===== config.mk =====
export PLATFORM = asap7
export DESIGN_NAME = uart_rx
export DESIGN_NICKNAME = d
export VERILOG_FILES = /design/src/rtl/uart_pkg.sv /design/src/rtl/uart_sync2.sv /design/src/rtl/uart_rx.sv
export SDC_FILE = /design/constraint.sdc
export NUM_CORES = 1
export LEC_CHECK = 0
export BUFFER_PORTS_ARGS = -buffer_cell BUFx3_ASAP7_75t_R
export CAP_MARGIN = 20
export CORE_MARGIN = 1
export CORE_UTILIZATION = 40
export CORNER = BC
export DETAILED_ROUTE_END_ITERATION = 16
export GPL_ROUTABILITY_DRIVEN = 0
export PLACE_DENSITY_LB_ADDON = 0.08
export SLEW_MARGIN = 20
export SYNTH_ARGS = -nofsm -noshare
export SYNTH_HDL_FRONTEND = slang
export SYNTH_SLANG_ARGS = --single-unit
export TNS_END_PERCENT = 50

===== constraint.sdc =====
# times in ps, capacitances in fF
create_clock -name clk -period 350 [get_ports clk]
set_clock_uncertainty 20 [all_clocks]
set_input_delay 52.5 -clock clk [delete_from_list [all_inputs] [get_ports clk]]
set_output_delay 52.5 -clock clk [all_outputs]
set_load 3 [all_outputs]

===== src/rtl/uart_pkg.sv =====
// uart_pkg -- shared definitions for the UART receive path.
//   UART_DATA_BITS  : default number of data bits per frame
//   UART_OVERSAMPLE : default number of Bclk ticks per bit period
//   rx_state_t      : receiver FSM state encoding
package uart_pkg;

    localparam int UART_DATA_BITS  = 8;
    localparam int UART_OVERSAMPLE = 16;

    typedef enum logic [2:0] {
        ST_IDLE   = 3'd0,
        ST_START  = 3'd1,
        ST_DATA   = 3'd2,
        ST_PARITY = 3'd3,
        ST_STOP   = 3'd4
    } rx_state_t;

endpackage


===== src/rtl/uart_sync2.sv =====
// uart_sync2 -- two-flop synchronizer for a single asynchronous input.
//   clk     : system clock
//   reset_n : synchronous active-low reset, both flops reset to 1 (line idle)
//   d       : asynchronous input
//   q       : synchronized output
module uart_sync2 (
    input  logic clk,
    input  logic reset_n,
    input  logic d,
    output logic q
);

    logic meta;

    always_ff @(posedge clk) begin
        if (!reset_n) begin
            meta <= 1'b1;
            q    <= 1'b1;
        end else begin
            meta <= d;
            q    <= meta;
        end
    end

endmodule


===== src/rtl/uart_rx.sv =====
// uart_rx -- oversampling UART receiver with optional parity and a one-deep
// output register with valid/ready handshake.
//   clk         : system clock
//   reset_n     : synchronous active-low reset
//   Bclk        : one-clk oversample tick, OVERSAMPLE x baud
//   rx          : asynchronous serial line, idle high
//   parity_en   : append a parity bit after the data bits
//   parity_odd  : 1 = odd parity, 0 = even parity
//   rx_data     : last accepted frame
//   rx_valid    : rx_data holds an unconsumed frame
//   rx_ready    : consumer accept (transfer on rx_valid & rx_ready)
//   frame_err   : one-clk pulse, stop bit sampled low
//   parity_err  : one-clk pulse, parity mismatch with good stop bit
//   overrun_err : one-clk pulse, good frame dropped because rx_data was full
//
// state     | meaning
// ----------+---------------------------------------------------------
// ST_IDLE   | line idle, waiting for rx low on a tick
// ST_START  | counting to mid start bit to confirm it
// ST_DATA   | sampling data bits LSB-first, one per bit period
// ST_PARITY | sampling and checking the parity bit
// ST_STOP   | sampling the stop bit and retiring the frame
module uart_rx
    import uart_pkg::*;
#(
    parameter int DATA_BITS  = UART_DATA_BITS,
    parameter int OVERSAMPLE = UART_OVERSAMPLE
) (
    input  logic                 clk,
    input  logic                 reset_n,
    input  logic                 Bclk,
    input  logic                 rx,
    input  logic                 parity_en,
    input  logic                 parity_odd,
    output logic [DATA_BITS-1:0] rx_data,
    output logic                 rx_valid,
    input  logic                 rx_ready,
    output logic                 frame_err,
    output logic                 parity_err,
    output logic                 overrun_err
);

    localparam int TW = $clog2(OVERSAMPLE);
    localparam int BW = $clog2(DATA_BITS + 1);

    localparam logic [TW-1:0] TICK_MID  = TW'(OVERSAMPLE / 2 - 1);
    localparam logic [TW-1:0] TICK_LAST = TW'(OVERSAMPLE - 1);
    localparam logic [BW-1:0] BIT_LAST  = BW'(DATA_BITS - 1);

    rx_state_t            state;
    logic [TW-1:0]        tick_cnt;
    logic [BW-1:0]        bit_cnt;
    logic [DATA_BITS-1:0] shreg;
    logic                 par_en_q;
    logic                 par_odd_q;
    logic                 par_fail;
    logic                 rx_s;
    logic                 start_mid;
    logic                 bit_mid;
    logic                 handshake;

    uart_sync2 u_sync (
        .clk     (clk),
        .reset_n (reset_n),
        .d       (rx),
        .q       (rx_s)
    );

    assign start_mid = (tick_cnt == TICK_MID);
    assign bit_mid   = (tick_cnt == TICK_LAST);
    assign handshake = rx_valid & rx_ready;

    always_ff @(posedge clk) begin
        if (!reset_n) begin
            state       <= ST_IDLE;
            tick_cnt    <= '0;
            bit_cnt     <= '0;
            shreg       <= '0;
            par_en_q    <= 1'b0;
            par_odd_q   <= 1'b0;
            par_fail    <= 1'b0;
            rx_data     <= '0;
            rx_valid    <= 1'b0;
            frame_err   <= 1'b0;
            parity_err  <= 1'b0;
            overrun_err <= 1'b0;
        end else begin
            frame_err   <= 1'b0;
            parity_err  <= 1'b0;
            overrun_err <= 1'b0;

            // A reload from ST_STOP below overrides this clear.
            if (handshake) begin
                rx_valid <= 1'b0;
            end

            if (Bclk) begin
                case (state)
                    ST_IDLE: begin
                        if (!rx_s) begin
                            state     <= ST_START;
                            tick_cnt  <= '0;
                            bit_cnt   <= '0;
                            par_en_q  <= parity_en;
                            par_odd_q <= parity_odd;
                            par_fail  <= 1'b0;
                        end
                    end

                    ST_START: begin
                        if (start_mid) begin
                            tick_cnt <= '0;
                            state    <= rx_s ? ST_IDLE : ST_DATA;
                        end else begin
                            tick_cnt <= tick_cnt + 1'b1;
                        end
                    end

                    ST_DATA: begin
                        if (bit_mid) begin
                            tick_cnt <= '0;
                            shreg    <= {rx_s, shreg[DATA_BITS-1:1]};
                            if (bit_cnt == BIT_LAST) begin
                                bit_cnt <= '0;
                                state   <= par_en_q ? ST_PARITY : ST_STOP;
                            end else begin
                                bit_cnt <= bit_cnt + 1'b1;
                            end
                        end else begin
                            tick_cnt <= tick_cnt + 1'b1;
                        end
                    end

                    ST_PARITY: begin
                        if (bit_mid) begin
                            tick_cnt <= '0;
                            par_fail <= (rx_s != ((^shreg) ^ par_odd_q));
                            state    <= ST_STOP;
                        end else begin
                            tick_cnt <= tick_cnt + 1'b1;
                        end
                    end

                    ST_STOP: begin
                        if (bit_mid) begin
                            tick_cnt <= '0;
                            state    <= ST_IDLE;
                            if (!rx_s) begin
                                frame_err <= 1'b1;
                            end else if (par_fail) begin
                                parity_err <= 1'b1;
                            end else if (!rx_valid || rx_ready) begin
                                rx_data  <= shreg;
                                rx_valid <= 1'b1;
                            end else begin
                                overrun_err <= 1'b1;
                            end
                        end else begin
                            tick_cnt <= tick_cnt + 1'b1;
                        end
                    end

                    default: begin
                        state    <= ST_IDLE;
                        tick_cnt <= '0;
                    end
                endcase
            end
        end
    end

endmodule


===== asap7_excerpts/config.mk =====
# From asap7/config.mk (excerpt)
# A value set with ?= is a default, which the design's own settings replace.
export DONT_USE_CELLS          = *x1p*_ASAP7* *xp*_ASAP7*
export DONT_USE_CELLS          += SDF* ICG*
export IO_PLACER_H             ?= M4
export IO_PLACER_V             ?= M5
export MIN_ROUTING_LAYER       ?= M2
export MIN_CLK_ROUTING_LAYER   ?= M4
export MAX_ROUTING_LAYER       ?= M7

===== asap7_excerpts/tech.lef =====
# From asap7/lef/asap7_tech_1x_201209.lef (excerpt)
LAYER M2
  TYPE ROUTING ;
  DIRECTION HORIZONTAL ;
  WIDTH 0.018 ;
  PITCH 0.045 0.036 ;
END M2
LAYER M3
  TYPE ROUTING ;
  DIRECTION VERTICAL ;
  PITCH 0.036 ;
  WIDTH 0.018 ;
END M3
LAYER M4
  TYPE ROUTING ;
  DIRECTION HORIZONTAL ;
  PITCH 0.048 ;
  WIDTH 0.024 ;
END M4
LAYER M5
  TYPE ROUTING ;
  DIRECTION VERTICAL ;
  PITCH 0.048 ;
  WIDTH 0.024 ;
END M5
LAYER M6
  TYPE ROUTING ;
  DIRECTION HORIZONTAL ;
  PITCH 0.064 ;
  WIDTH 0.032 ;
END M6
LAYER M7
  TYPE ROUTING ;
  DIRECTION VERTICAL ;
  PITCH 0.064 ;
  WIDTH 0.032 ;
  TYPE ROUTING ;
  DIRECTION VERTICAL ;
END M7
# From asap7/lef/asap7sc7p5t_28_R_1x_220121a.lef (excerpt)
SITE asap7sc7p5t
  CLASS CORE ;
  SIZE 0.054 BY 0.270 ;
END asap7sc7p5t

===== asap7_excerpts/setRC.tcl =====
# From asap7/setRC.tcl (excerpt)
# Resistance in kohm and capacitance in fF, per um of wire. Final timing uses extracted values instead.
set_layer_rc -layer M2 -resistance 4.62311E-02 -capacitance 1.84542E-01
set_layer_rc -layer M3 -resistance 3.63251E-02 -capacitance 1.53955E-01
set_layer_rc -layer M4 -resistance 2.03083E-02 -capacitance 1.89434E-01
set_layer_rc -layer M5 -resistance 1.93005E-02 -capacitance 1.71593E-01
set_layer_rc -layer M6 -resistance 1.18619E-02 -capacitance 1.76146E-01
set_layer_rc -layer M7 -resistance 1.25311E-02 -capacitance 1.47030E-01
set_wire_rc -signal -resistance 3.23151E-02 -capacitance 1.73323E-01
set_wire_rc -clock -resistance 5.13971E-02 -capacitance 1.44549E-01

===== asap7_excerpts/cells.lib =====
/* An excerpt, not the whole library; the values are those that the flow read. Cells: for some kinds
   of gate, the type with the most instances after synthesis of the first run. Some cells of the
   worst setup path after layout of the first run are included. Delay tables are given for some arcs
   of that path. The other tables are samples, cut to their first index points. Units and nominal
   conditions, the same in each file, are given once. Everything else is left out. */
/* asap7/lib/NLDM/asap7sc7p5t_INVBUF_RVT_FF_nldm_220122.lib.gz */
library (asap7sc7p5t_INVBUF_RVT_FF_nldm_211120) {
  delay_model : table_lookup;
  capacitive_load_unit (1,ff);
  leakage_power_unit : "1pW";
  time_unit : "1ps";
  voltage_unit : "1V";
  nom_temperature : 0;
  nom_voltage : 0.77;
  operating_conditions (PVT_0P77V_0C) {
    process : 1;
    temperature : 0;
    voltage : 0.77;
  }
  cell (INVx1_ASAP7_75t_R) {
    area : 0.04374;
    leakage_power () {
      value : 32.6162;
    }
    pin (Y) {
      direction : output;
      function : "!A";
      max_capacitance : 46.08;
    }
    pin (A) {
      direction : input;
      capacitance : 0.683716;
    }
  }
}
/* asap7/lib/NLDM/asap7sc7p5t_OA_RVT_FF_nldm_211120.lib.gz */
library (asap7sc7p5t_OA_RVT_FF_nldm_211120) {
  power_lut_template (power_template_7x7_x1) {
    variable_1 : input_transition_time;
    variable_2 : total_output_net_capacitance;
  }
  cell (OA211x2_ASAP7_75t_R) {
    area : 0.11664;
    leakage_power () {
      value : 109.87;
    }
    pin (Y) {
      direction : output;
      function : "(A1 * B * C) + (A2 * B * C)";
      max_capacitance : 92.16;
      internal_power () {
        related_pin : "C";
        when : "(!A1 * A2 * B)";
        rise_power (power_template_7x7_x1) {
          index_1 ("5, 10, 20");
          index_2 ("1.44, 2.88, 5.76");
          values ( \
            "0.241871, 0.248194, 0.257926", \
            "0.239628, 0.245737, 0.255553", \
            "0.236844, 0.242005, 0.245015" \
          );
        }
      }
    }
    pin (A1) {
      direction : input;
      capacitance : 0.541166;
    }
    pin (A2) {
      direction : input;
      capacitance : 0.570419;
    }
    pin (B) {
      direction : input;
      capacitance : 0.437017;
    }
    pin (C) {
      direction : input;
      capacitance : 0.447261;
    }
  }
}
/* asap7/lib/NLDM/asap7sc7p5t_SIMPLE_RVT_FF_nldm_211120.lib.gz */
library (asap7sc7p5t_SIMPLE_RVT_FF_nldm_250407) {
  lu_table_template (delay_template_7x7) {
    variable_1 : input_net_transition;
    variable_2 : total_output_net_capacitance;
  }
  cell (AND5x2_ASAP7_75t_R) {
    area : 0.2916;
    pin (Y) {
      direction : output;
      function : "(A * B * C * D * E)";
      max_capacitance : 368.64;
      timing () {
        related_pin : "C";
        timing_sense : positive_unate;
        timing_type : combinational;
        cell_rise (delay_template_7x7) {
          index_1 ("5, 10, 20, 40, 80, 160, 320");
          index_2 ("5.76, 11.52, 23.04, 46.08, 92.16, 184.32, 368.64");
          values ( \
            "34.4806, 43.5791, 59.7537, 90.4717, 151.283, 272.736, 515.568", \
            "35.4677, 44.536, 60.7113, 91.4554, 152.268, 273.749, 516.56", \
            "37.1542, 46.2272, 62.4061, 93.153, 153.97, 275.426, 518.256", \
            "39.9839, 49.1504, 65.3642, 96.1406, 156.937, 278.432, 521.236", \
            "43.9244, 53.265, 69.7512, 100.679, 161.514, 283.003, 525.853", \
            "49.1609, 58.61, 75.1401, 106.259, 167.438, 288.902, 531.769", \
            "55.1589, 64.9451, 81.7154, 112.847, 174.01, 295.934, 538.833" \
          );
        }
      }
    }
    pin (A) {
      direction : input;
      capacitance : 1.08663;
    }
    pin (B) {
      direction : input;
      capacitance : 1.0386;
    }
    pin (C) {
      direction : input;
      capacitance : 1.07039;
    }
    pin (D) {
      direction : input;
      capacitance : 1.03709;
    }
    pin (E) {
      direction : input;
      capacitance : 1.02537;
    }
  }
  cell (OR4x2_ASAP7_75t_R) {
    area : 0.11664;
    pin (Y) {
      direction : output;
      function : "(A) + (B) + (C) + (D)";
      max_capacitance : 92.16;
      timing () {
        related_pin : "B";
        timing_sense : positive_unate;
        timing_type : combinational;
        cell_fall (delay_template_7x7) {
          index_1 ("5, 10, 20, 40, 80, 160, 320");
          index_2 ("1.44, 2.88, 5.76, 11.52, 23.04, 46.08, 92.16");
          values ( \
            "29.8717, 33.1507, 38.3997, 46.9631, 61.7912, 89.2768, 142.968", \
            "30.8259, 34.1029, 39.3493, 47.9398, 62.7563, 90.2492, 143.932", \
            "32.9434, 36.2135, 41.4584, 50.0531, 64.878, 92.3593, 146.064", \
            "37.3771, 40.6596, 45.8911, 54.5205, 69.3496, 96.8391, 150.498", \
            "44.4799, 47.8801, 53.2879, 62.0729, 77.0979, 104.695, 158.35", \
            "56.2807, 59.8286, 65.4319, 74.3739, 89.5481, 117.317, 171.186", \
            "75.3103, 79.1121, 85.0391, 94.3249, 109.75, 137.565, 191.492" \
          );
        }
      }
    }
    pin (A) {
      direction : input;
      capacitance : 0.656953;
    }
    pin (B) {
      direction : input;
      capacitance : 0.61397;
    }
    pin (C) {
      direction : input;
      capacitance : 0.611683;
    }
    pin (D) {
      direction : input;
      capacitance : 0.629715;
    }
  }
}
/* asap7/lib/NLDM/asap7sc7p5t_SEQ_RVT_FF_nldm_220123.lib */
library (asap7sc7p5t_SEQ_RVT_FF_nldm_220123) {
  power_lut_template (passive_power_template_7x1) {
    variable_1 : input_transition_time;
  }
  cell (DFFHQNx1_ASAP7_75t_R) {
    area : 0.2916;
    leakage_power () {
      value : 150.698;
    }
    pin (QN) {
      direction : output;
      function : "IQN";
      max_capacitance : 46.08;
    }
    pin (CLK) {
      direction : input;
      capacitance : 0.52201;
      internal_power () {
        when : "(!D * !QN)";
        fall_power (passive_power_template_7x1) {
          index_1 ("5, 10");
          values ( \
            "0.729938, 0.724046" \
          );
        }
      }
    }
    pin (D) {
      direction : input;
      capacitance : 0.62135;
    }
    ff (IQN,IQNN) {
      clocked_on : "CLK";
      next_state : "!D";
    }
  }
}

### Word-level counts from Yosys, hierarchy flattened

Index checks and enable logic that the tools add are counted.

| storage, ports and cells | value |
|---|---|
| register bits after elaboration | 36 |
| bits in latches | 0 |
| bits in writable memories | 0 |
| bits in read-only memories | 0 |
| bits of input ports | 7 |
| memories | 0 |

| operators by class | value |
|---|---|
| add/subtract/negate cells | 2 |
| multipliers | 0 |
| div/mod/pow operators | 0 |
| magnitude comparators | 0 |
| equality and inequality tests | 14 |
| shift operators | 0 |
| mux-type cells | 29 |
| bitwise logic cells | 8 |
| reductions and logical operators | 17 |

Operators with widths:

| operator | number |
|---|---|
| $mux W3 | 7 |
| $mux W4 | 5 |
| $pmux W3 S5 | 1 |
| $mux W1 | 12 |
| $ne A2 B2 Y1 const B | 6 |
| $pmux W4 S3 | 1 |
| $reduce_and A4 Y1 | 3 |
| $add A4 B1 Y4 const B | 2 |
| $eq A4 B3 Y1 const B | 2 |
| $pmux W4 S2 | 1 |
| $reduce_xor A8 Y1 | 1 |
| $reduce_and A7 Y1 | 1 |
| $eq A3 B2 Y1 const B | 2 |
| $not A1 Y1 | 6 |
| $reduce_and A3 Y1 | 2 |
| $reduce_and A6 Y1 | 1 |
| $reduce_or A6 Y1 | 1 |
| $reduce_and A5 Y1 | 1 |
| $eq A4 B4 Y1 const B | 1 |
| $reduce_bool A2 Y1 | 2 |
| $eq A3 B1 Y1 const B | 1 |
| $eq A3 B3 Y1 const B | 1 |
| $logic_not A3 Y1 | 1 |
| $reduce_or A3 Y1 | 1 |
| other kinds (8) | 8 |

### Longest topological paths before layout

Gate-level depths: netlist of the first run.

| depth | value |
|---|---|
| depth after elaboration | 8 |
| gate-level depth with buffers | 7 |
| depth with buffers taken out | 5 |

### By module

From an unflattened synthesis of the first run, not the netlist that was laid out.

| second synthesis, totals | value |
|---|---|
| cells, all modules | 194 |
| area, all modules | 24.946 um^2 |

Modules (own cells, without submodules):

| module | instances | cells each | area an instance (um^2) |
|---|---|---|---|
| uart_rx | 1 | 188 | 23.970 |
| uart_sync2 | 1 | 6 | 0.977 |

### Worst setup path before layout of the first run

No wires, ideal clock.

| timing path | value |
|---|---|
| kind | reg2reg |
| start | register tick_cnt[1] |
| end | register rx_data[7] |
| arrival time | 189.4 ps |
| required time | 319.9 ps |
| setup slack | 130.5 ps |
| cell stages (with the launch flop) | 7 |
| path buffers | 1 |
| clock period less this slack | 219.5 ps |
| cells stage by stage | DFFHQNx1 > OR4x2 > NOR2x2 > AND5x2 > BUFx6f > NAND2x1 > OA211x2 |

| on the way | value |
|---|---|
| word-level cells in the longest chain between the ends | 2 |

RTL lines:

| item | line | text |
|---|---|---|
| from (decl) | uart_rx.sv:51 | `logic [TW-1:0] tick_cnt;` |
| from (signal assigned) | uart_rx.sv:115 | `tick_cnt <= tick_cnt + 1'b1;` |
| from (signal assigned) | uart_rx.sv:130 | `tick_cnt <= tick_cnt + 1'b1;` |
| from (signal assigned) | uart_rx.sv:140 | `tick_cnt <= tick_cnt + 1'b1;` |
| $eq A4 B4 Y1 | uart_rx.sv:70 | `assign bit_mid = (tick_cnt == TICK_LAST);` |
| $reduce_and A6 Y1 (no source line) | - |  |
| to (signal assigned) | uart_rx.sv:153 | `rx_data <= shreg;` |
| to (decl) | uart_rx.sv:35 | `output logic [DATA_BITS-1:0] rx_data,` |

Every way passes these cells.
A chain may end at the register's enable or synchronous reset.

### Worst setup path after layout of the first run

| timing path | value |
|---|---|
| start | register tick_cnt[1] |
| end | register rx_data[0] |

The elaborated chain is that of the path after synthesis.

### Cells and area after synthesis of the first run, for the excerpt's cell types

Cells by type:

| library cell | number | area of all instances (um^2) |
|---|---|---|
| DFFHQNx1 | 36 | 10.498 |
| INVx1 | 33 | 1.443 |
| OA211x2 | 22 | 2.566 |
| AND5x2 | 1 | 0.292 |
| OR4x2 | 1 | 0.117 |
| other types (23) | 109 | 11.095 |
| all cells | 202 | 26.011 |

### Cell delays on the worst setup path of the routed design of the first run

With extracted wires. A load is pins plus wire; the timer also models wire resistance, so a delay can differ from the table's value at that load.

| launch | value |
|---|---|
| kind | reg2reg |
| launch clock arrival | 36.9 ps |

Arcs:

| library cell | arc | transitions | input wire delay (ps) | input transition (ps) | fanout | load capacitance (fF) | arc delay (ps) |
|---|---|---|---|---|---|---|---|
| DFFHQNx1 | CLK to QN | rise to fall | 0.0 | 22.3 | 6 | 5.45 | 53.9 |
| OR4x2 | B to Y | fall to fall | 0.4 | 38.2 | 4 | 5.02 | 43.8 |
| NOR2x2 | B to Y | fall to rise | 0.6 | 22.9 | 13 | 11.46 | 24.1 |
| AND5x2 | C to Y | rise to rise | 2.0 | 40.8 | 16 | 14.71 | 51.9 |
| NAND2x1 | B to Y | rise to fall | 4.6 | 56.2 | 1 | 0.53 | 8.6 |
| OA211x2 | B to Y | fall to fall | 0.0 | 12.9 | 1 | 0.68 | 26.5 |

| end of the path | value |
|---|---|
| arrival time | 253.5 ps |
| required time | 367.9 ps |
| setup slack | 114.4 ps |

==> results.toml, run 1 <==
[critical_path]
start_kind = "register"
crit_path_top_delay_cell = "DFFHQNx1"
required_ps = 368
crit_family = "simple AND/OR/NAND/NOR gates"
critical_path_class = "register to register"
path_cells = "OR4x2 -> NOR2x2 -> AND5x2 -> NAND2x1 -> OA211x2"
path_buf_inv = 0
critPathCaptureType = "register"
cp.arrival_ps = 254
max_stage_delay_ps = 54
cp_max_fo = 16

[synthesis]
ys_seq_area_share_pct = 40.4
yosys_warnings = 1
syn-cell-area_sq_um = 26.0
yosysTopAreaCell = "DFFHQNx1"
ys_ff_latch = 36
synth.distinct_cells = 28
synth_top_area_share_pct = 40.4
syn_nets = 209
syn_inst = 202
syn_avg_cell_area_sq_um = 0.129
async_flop_share_pct = 0
ys.flop_type = "DFFHQNx1"
ys_top_cells_by_area = "DFFHQNx1 40%, OA211x2 9.9%, NAND2x1 5.7%"

[floorplan]
ios = 19
die_w_um = 10.1
initial_core_util_pct = 41.6
coreArea_sq_um = 62.6
die_y_um = 10.1
rows = 29
die_area_sq_um = 101

[power]
p_leak_nw = 19.5
totalPowerFinal_mw = 0.336
vdd_drop_max_uv = 1770
power_density_nw_per_um2 = 11500

[timing]
fmax_mhz = 4240
holdWs_ps = 5.39
tightest_slew_ps = 68.6
slew_headroom_pct = 78.5
finalSetupViolations = 0
rsz0062_at_grt = "no"
period_minus_slack_ps = 236
post-route-period-util_pct = 67.3
slew_viol_final = 0
hold_viol = 0
tns_ps = 0

[clock_tree]
numCtsBuffers = 5
cts_tree = "done"
cts_hold_buf = 0
clockBufferDepth = 2
clkSlewWorstSetupHoldPaths_ps = 24
cts-htree-levels = 2
clk_latency_ps = 38
cts_sinks = 36
post-cts-setup-buffers = 0
cts_resized = 0
cts-root-buf = "BUFx2"

[job]
cap_violations = 0

[global_route]
grt_pass1_wl_um = 723
grt.overflow.total = 0
grt_usage_pct = 5.63
grt_max_degree = 35
grt_pass1_vias = 1663

[routing]
via_per_inst = 6.21
wl_m4_um = 27
drtIter0Drc = 43
route.detailed.drc = 0
drtAntennaViolNets = 0
num_vias = 1713
finalWirelength_um = 429
wl_m3_um = 213
wl_m2_um = 172
wl_per_cell_um = 1.55
drtPass1Iterations = 3
dr.max_layer_used = "M5"

[hold_path]
hold_class = "input port to register"

[run_status]
status = "finished clean"

[cells_and_area]
n_antenna_cell = 0
syn_to_final_growth_pct = 12.3
final_nets = 225
drive_above_1_share_pct = 35.8
finalNonFillerCells = 276

[place]
dpl.cell_count = 269
dp_hpwl_um = 308
portBuffers = 18
==> area by class of cell <==
cell class | count | area, sq um
Multi-Input combinational cell | 124 | 13.3
Inverter | 33 | 1.44
Timing Repair Buffer | 18 | 1.57
Fill cell | 348 | 33.4
Tap cell | 58 | 1.69
Clock buffer | 7 | 0.671
Sequential cell | 36 | 10.5
==> registers in the layout (all words and copies together), names as in the netlist, 3 cells and up <==
signal    cells
state         3
rx_data       8
tick_cnt      4
shreg         8
bit_cnt       4
==> power breakdown <==
part	switching, mW	total [mW]	internal (mW)
logic	0.0422	0.0762	0.0340
clock network	0.0503	0.0924	0.0422
registers	0.00705	0.167	0.160
total	0.0996	0.336	0.236
==> per-stage QoR <==
step           cell area (sq um)  setup WS (ps)  util (%)
3_3_place_gp                28.5            114      45.6
2_1_floorplan               26.0            130         -
3_5_place_dp                28.5            112      45.6
5_1_grt                     29.2            108      46.7
4_1_cts                     29.2            118      46.7
6_report                    29.2            114      46.7
==> cell usage after synthesis, types with 2 or more instances <==
| library cell | instances |
|---|---|
| AND2x2 | 5 |
| AND3x1 | 10 |
| AND4x1 | 4 |
| AO21x1 | 13 |
| AO32x1 | 2 |
| AOI21x1 | 4 |
| BUFx2 | 7 |
| DFFHQNx1 | 36 |
| INVx1 | 33 |
| NAND2x1 | 17 |
| NAND3x1 | 2 |
| NOR2x1 | 8 |
| OA211x2 | 22 |
| OA21x2 | 9 |
| OAI21x1 | 2 |
| OR2x2 | 4 |
| OR3x1 | 3 |
| OR4x1 | 3 |
| XNOR2x2 | 9 |
==> cells in the final DEF, fill, tap and decap left out, drive strengths merged, types with 3 or more instances in the layout <==
cell / netlist / layout
DFFHQN: 36 / 36
INV: 33 / 33
BUF: 9 / 25
OA211: 22 / 22
NAND2: 17 / 17
AO21: 13 / 13
AND3: 10 / 10
OA21: 9 / 9
XNOR2: 9 / 9
NOR2: 9 / 9
AND2: 5 / 5
AND4: 4 / 4
AOI21: 4 / 4
OR2: 4 / 4
OR4: 4 / 4
OR3: 3 / 3
==> routing by layer <==
layer	GRT usage [%]	vias to the layer above
M1	-	715
M2	11.3	928
M3	11.9	54
M4	2.19	16
M5	1.94	0
M6	0	0
M7	0	-
==> final timing paths <==
check	from	endpoint	slack, ps	depth (start not counted)
worst min register to register	u_sync.meta	u_sync.q	12	1
worst min-delay path	rx	u_sync.meta	5	2
worst max register to register	tick_cnt[1]	rx_data[0]	114	5
worst max-delay path	tick_cnt[1]	rx_data[0]	114	5
==> logic make-up (layout without fill, tap and decap cells) <==
| family | Yosys count | in the layout | synth area share [%] |
|---|---|---|---|
| buffers and inverters | 42 | 58 | 8.41 |
| flip-flops | 36 | 36 | 40.4 |
| AND/OR/NAND/NOR | 60 | 60 | 22.4 |
| AO/OA/AOI/OAI | 54 | 54 | 22.7 |
| XOR/XNOR | 10 | 10 | 6.17 |
No activity file was read; power rests on OpenSTA's default activity.
==> run 2: changes to the inputs <==
==> constraint.sdc (replaced) <==
# times in ps, capacitances in fF
create_clock -name clk -period 190 [get_ports clk]
set_clock_uncertainty 20 [all_clocks]
set_input_delay 28.5 -clock clk [delete_from_list [all_inputs] [get_ports clk]]
set_output_delay 28.5 -clock clk [all_outputs]
set_load 3 [all_outputs]
==> run 2 against run 1 <==
Compared with the run above:
- global-route usage up 0.38 points
- clock power grew 77%
- non-clock buffer count is 46 higher
- sequential share of layout area shrank 4.6 points
- first-iteration DRC count fell by 40%
- highest routed layer unchanged
- largest cell class unchanged
- sequential power rose by 81%
- die area is the same
- cell area grew 15%
- final cell count rose by 17%
==> results.toml, run 2 (same netlist as run 1, synthesis figures left out) <==
[place]
portBuffers = 18
dpl.cell_count = 300
dp_hpwl_um = 344

[job]
cap_violations = 0

[clock_tree]
clkSlewWorstSetupHoldPaths_ps = 27
clk_latency_ps = 39
cts-root-buf = "BUFx2"
numCtsBuffers = 5
clockBufferDepth = 2
cts-htree-levels = 2
cts_tree = "done"
cts_sinks = 36

[hold_path]
hold_class = "input port to register"

[cells_and_area]
layout_common_cells = "45 x BUFx3, 33 x DFFHQNx1, 32 x INVx1"
final_nets = 271
n_antenna_cell = 0
drive_above_1_share_pct = 49.8
finalNonFillerCells = 323
reg_top3 = "rx_data (8), shreg (8)"
layout_commonest_cell = "BUFx3"
syn_to_final_growth_pct = 29.1

[routing]
route.detailed.drc = 0
via_per_inst = 5.75
drtIter0Drc = 26
num_vias = 1856
wl_per_cell_um = 1.41
finalWirelength_um = 457
drtAntennaViolNets = 0
drtPass1Iterations = 3

[critical_path]
critical_path_class = "register to register"
max_stage_delay_ps = 45
start_kind = "register"
required_ps = 201
path_cells = "OR4x2 -> AND3x1 -> AOI221x1 -> BUFx3 -> NAND3x1 -> AOI21x1"
crit_path_top_delay_cell = "DFFHQNx2"
cp_max_fo = 5
cp.arrival_ps = 201
critPathCaptureType = "register"

[timing]
slew_headroom_pct = 83.9
tns_ps = 0
period_minus_slack_ps = 189
fmax_mhz = 5280
tightest_slew_ps = 51.5
rsz0062_at_grt = "yes"
hold_viol = 0
post-route-period-util_pct = 99.7
finalSetupViolations = 0
slew_viol_final = 0

[floorplan]
ios = 19
die_area_sq_um = 101
initial_core_util_pct = 41.6
rows = 29
die_y_um = 10.1
die_w_um = 10.1
coreArea_sq_um = 62.6

[power]
vdd_drop_max_uv = 5170
power_density_nw_per_um2 = 20000
p_leak_nw = 25.0

[global_route]
grt.overflow.total = 0
grt_usage_pct = 6.01
grt_pass1_vias = 1866
grt_max_degree = 18
grt_pass1_wl_um = 780

[run_status]
status = "finished clean"
-- run 2: changes by cell type in the layout (fill, tap and decap cells not counted), sizes merged --
| cell | change |
|---|---|
| BUF | +46 |
| INV | +1 |
-- run 2: cell type report --
class	instances	area (sq um)
Tap cell	58	1.69
Timing Repair Buffer	64	5.70
Clock buffer	7	0.598
Multi-Input combinational cell	124	13.5
Inverter	33	1.46
Fill cell	329	29.0
Sequential cell	36	10.5
Clock inverter	1	0.0729
-- run 2: through the flow --
step           instance area (sq um)  hold slack (ps)  setup WS [ps]  power, mW  utilization, %
3_5_place_dp                    31.5             11.3          -5.20      0.505            50.3
3_3_place_gp                    31.5             10.8          -2.98      0.504            50.3
6_report                        33.6             3.75          0.654      0.672            53.7
4_1_cts                         33.2             3.28          -1.39      0.667            53.1
2_1_floorplan                   26.1             10.4          -23.3      0.450               -
5_1_grt                         33.6             3.02          -4.53      0.689            53.7
-- run 2: path summary, 6_finish.rpt --
path / from / to / slack [ps] / cells after the start
setup / recovery: tick_cnt[1] / state[2] / 0.7 / 6
hold reg to reg: u_sync.meta / u_sync.q / 12 / 1
setup reg to reg: tick_cnt[1] / state[2] / 0.7 / 6
hold / removal: rx / u_sync.meta / 4 / 4
-- run 2: repair_timing --
action / in CTS / in global routing
pin swaps: 3 / 6
setup buffers: 1 / 1
gates resized for setup: 1 / 6
hold buffers: 13 / 0
endpoints found under the setup margin: 5 / 23
endpoints found under the hold margin: 12 / 0
-- run 2: where the power goes --
part	total [mW]	internal [mW]	switching, mW
Sequential	0.302	0.296	0.00607
Clock	0.164	0.0637	0.0999
Combinational	0.206	0.108	0.0985
-- run 2: metal layers --
metal / vias to the layer above / part of all wire, % / wire (um) / GRT usage, %
M1: 808 / - / - / -
M2: 984 / 40 / 181 / 12.4
M3: 52 / 52 / 239 / 12.8
M4: 12 / 5.9 / 27 / 2.23
M5: 0 / 1.8 / 8 / 1.65
M6: 0 / 0 / 0 / 0
M7: - / 0 / 0 / 0
-- run 2: critical path, delay by kind of cell, from the launching register on --
kind	cells	cell delay, ps
buffers and inverters	1	20
AO/OA/AOI/OAI	2	34
flip-flops	1	45
AND/OR/NAND/NOR	3	62
==> run 3: changes to the inputs <==
--- a/config.mk
+++ b/config.mk
@@ -6,7 +6,6 @@
 export NUM_CORES = 1
 export LEC_CHECK = 0
 export BUFFER_PORTS_ARGS = -buffer_cell BUFx3_ASAP7_75t_R
-export CAP_MARGIN = 20
 export CORE_MARGIN = 1
 export CORE_UTILIZATION = 40
 export CORNER = BC
==> constraint.sdc (replaced) <==
# times in ps, capacitances in fF
create_clock -name clk -period 160 [get_ports clk]
set_clock_uncertainty 20 [all_clocks]
set_input_delay 24 -clock clk [delete_from_list [all_inputs] [get_ports clk]]
set_output_delay 24 -clock clk [all_outputs]
set_load 3 [all_outputs]
==> run 3 against run 2 <==
Compared with the run above:
- the flow now finishes with violations (setup timing)
- sequential power rose by 20%
- via count rose by 7.4%
- non-clock buffer count increased by 17
- worst setup slack worse by 31 ps
- core utilization grew 3.1 points
- critical path depth stayed put
- first-iteration DRC count grew to 2.9 times the previous value
- final cell count increased by 5.6%
- global-route usage grew 0.47 points
- critical path type unchanged
- largest cell class unchanged
==> results.toml, run 3 (same netlist as run 1, synthesis figures left out) <==
[clock_tree]
numCtsBuffers = 5
clkSlewWorstSetupHoldPaths_ps = 26
clk_latency_ps = 39
cts_tree = "done"
clockBufferDepth = 2
cts-htree-levels = 2
cts_sinks = 36
cts-root-buf = "BUFx2"

[routing]
route.detailed.drc = 0
finalWirelength_um = 475
via_per_inst = 5.84
drtIter0Drc = 75
num_vias = 1993
drtPass1Iterations = 3
drtAntennaViolNets = 0
wl_per_cell_um = 1.39

[critical_path]
cp.arrival_ps = 208
reg2reg_to = "rx_data[2]"
critical_path_class = "register to register"
rrSetupSlack_ps = -31
critPathCaptureType = "register"
reg2reg_from = "tick_cnt[3]"
required_ps = 178
start_kind = "register"
cp_max_fo = 5
rr_worst_depth = 6

[hold_path]
whs_path_depth = 5
hold_class = "input port to register"
hold_end = "overrun_err"
hold_start = "rx_ready"

[run_status]
violations = "setup timing"
status = "finished with violations"

[timing]
slew_viol_final = 0
finalSetupViolations = 34
period_minus_slack_ps = 191
tns_ps = -813
rsz0062_at_grt = "yes"
worst_slack_ps = -30.7
tightest_slew_ps = 54.4
hold_viol = 0
slew_headroom_pct = 83.0
fmax_mhz = 5240
post-route-period-util_pct = 119

[global_route]
grt_usage_pct = 6.48
grt.overflow.total = 0
grt_max_degree = 19
grt_pass1_vias = 2066
grt_pass1_wl_um = 845

[cells_and_area]
layout_commonest_cell = "BUFx3"
n_antenna_cell = 0
drive_above_1_share_pct = 53.7
reg_top3 = "rx_data (8), shreg (8)"
layout_common_cells = "62 x BUFx3, 33 x DFFHQNx1, 31 x INVx1"
final_nets = 289
syn_to_final_growth_pct = 36.5

[place]
portBuffers = 18
dp_hpwl_um = 371
place_ws_ps = -37.3

[power]
vdd_drop_max_uv = 5920
p_leak_nw = 27.7
power_density_nw_per_um2 = 23800

[floorplan]
ios = 19
coreArea_sq_um = 62.6
die_y_um = 10.1
rows = 29
die_area_sq_um = 101
die_w_um = 10.1
initial_core_util_pct = 41.6

[job]
cap_violations = 0
[run 3: cell types whose count changed in the layout (fill, tap and decap cells not counted)]
cell / change
NOR2x1: -1
INVx2: +1
OR3x2: +1
INVx1: -1
NAND2x1: +1
BUFx12: +1
OR3x1: -1
AND2x2: -1
BUFx4f: -4
NOR2x2: +1
AND2x4: +1
BUFx3: +17
BUFx6f: +3
[run 3: area by class of cell]
cell class / instances / area (sq um)
fill: 345 / 27.1
multi-input combinational: 125 / 13.7
sequential: 36 / 10.5
timing repair buffer: 81 / 7.32
tap: 58 / 1.69
inverter: 33 / 1.47
clock buffer: 7 / 0.671
clock inverter: 1 / 0.0729
[run 3: power breakdown]
group | internal [mW] | switching, mW
Clock | 0.0956 | 0.117
Sequential | 0.352 | 0.00989
Combinational | 0.148 | 0.124
Total | 0.595 | 0.250
[run 3: stage by stage]
stage / power [mW] / cell area (sq um) / utilization [%] / std cells / hold WS (ps)
final: 0.846 / 35.5 / 56.7 / 341 / 4.63
after global routing: 0.870 / 35.5 / 56.7 / 341 / 3.95
after CTS: 0.839 / 35.2 / 56.2 / 339 / 0.219
after detailed placement: 0.617 / 32.9 / 52.6 / 317 / 11.0
after global placement: 0.614 / 32.9 / 52.6 / 317 / 10.9
after floorplan: 0.534 / 26.1 / - / 202 / 7.14
[run 3: what timing repair did]
action	4_1_cts	5_1_grt
endpoints found under the hold margin	13	2
hold buffers	10	1
cloned	2	0
pin swaps	14	14
resized for setup	10	5
setup endpoints to repair	34	34
setup buffers	2	1
[run 3: critical path, stage by stage, from the launching register on]
cell	delay, ps
DFFHQNx1	42
OR4x2	39
NOR2x2	12
AND5x2	29
BUFx6f	17
NAND2x1	6
OA211x2	25
[run 3: worst max-delay path by stage]
stage / start / to / slack, ps / cells after the start
after detailed placement: tick_cnt[1] / rx_data[2] / -37 / 6
after floorplan: tick_cnt[1] / rx_data[7] / -53 / 6
final: tick_cnt[3] / rx_data[2] / -31 / 6
after global placement: tick_cnt[1] / rx_data[1] / -35 / 6
after CTS: tick_cnt[1] / rx_data[2] / -31 / 6
after global routing: tick_cnt[1] / rx_data[7] / -35 / 6
[run 3: metal layers]
layer  GRT usage [%]  routed length [um]  vias to the layer above
M1                 -                   -                      845
M2              12.2                 174                     1061
M3              15.0                 262                       72
M4              2.31                  30                       15
M5              1.56                   8                        0
M6                 0                   0                        0
M7                 0                   0                        -
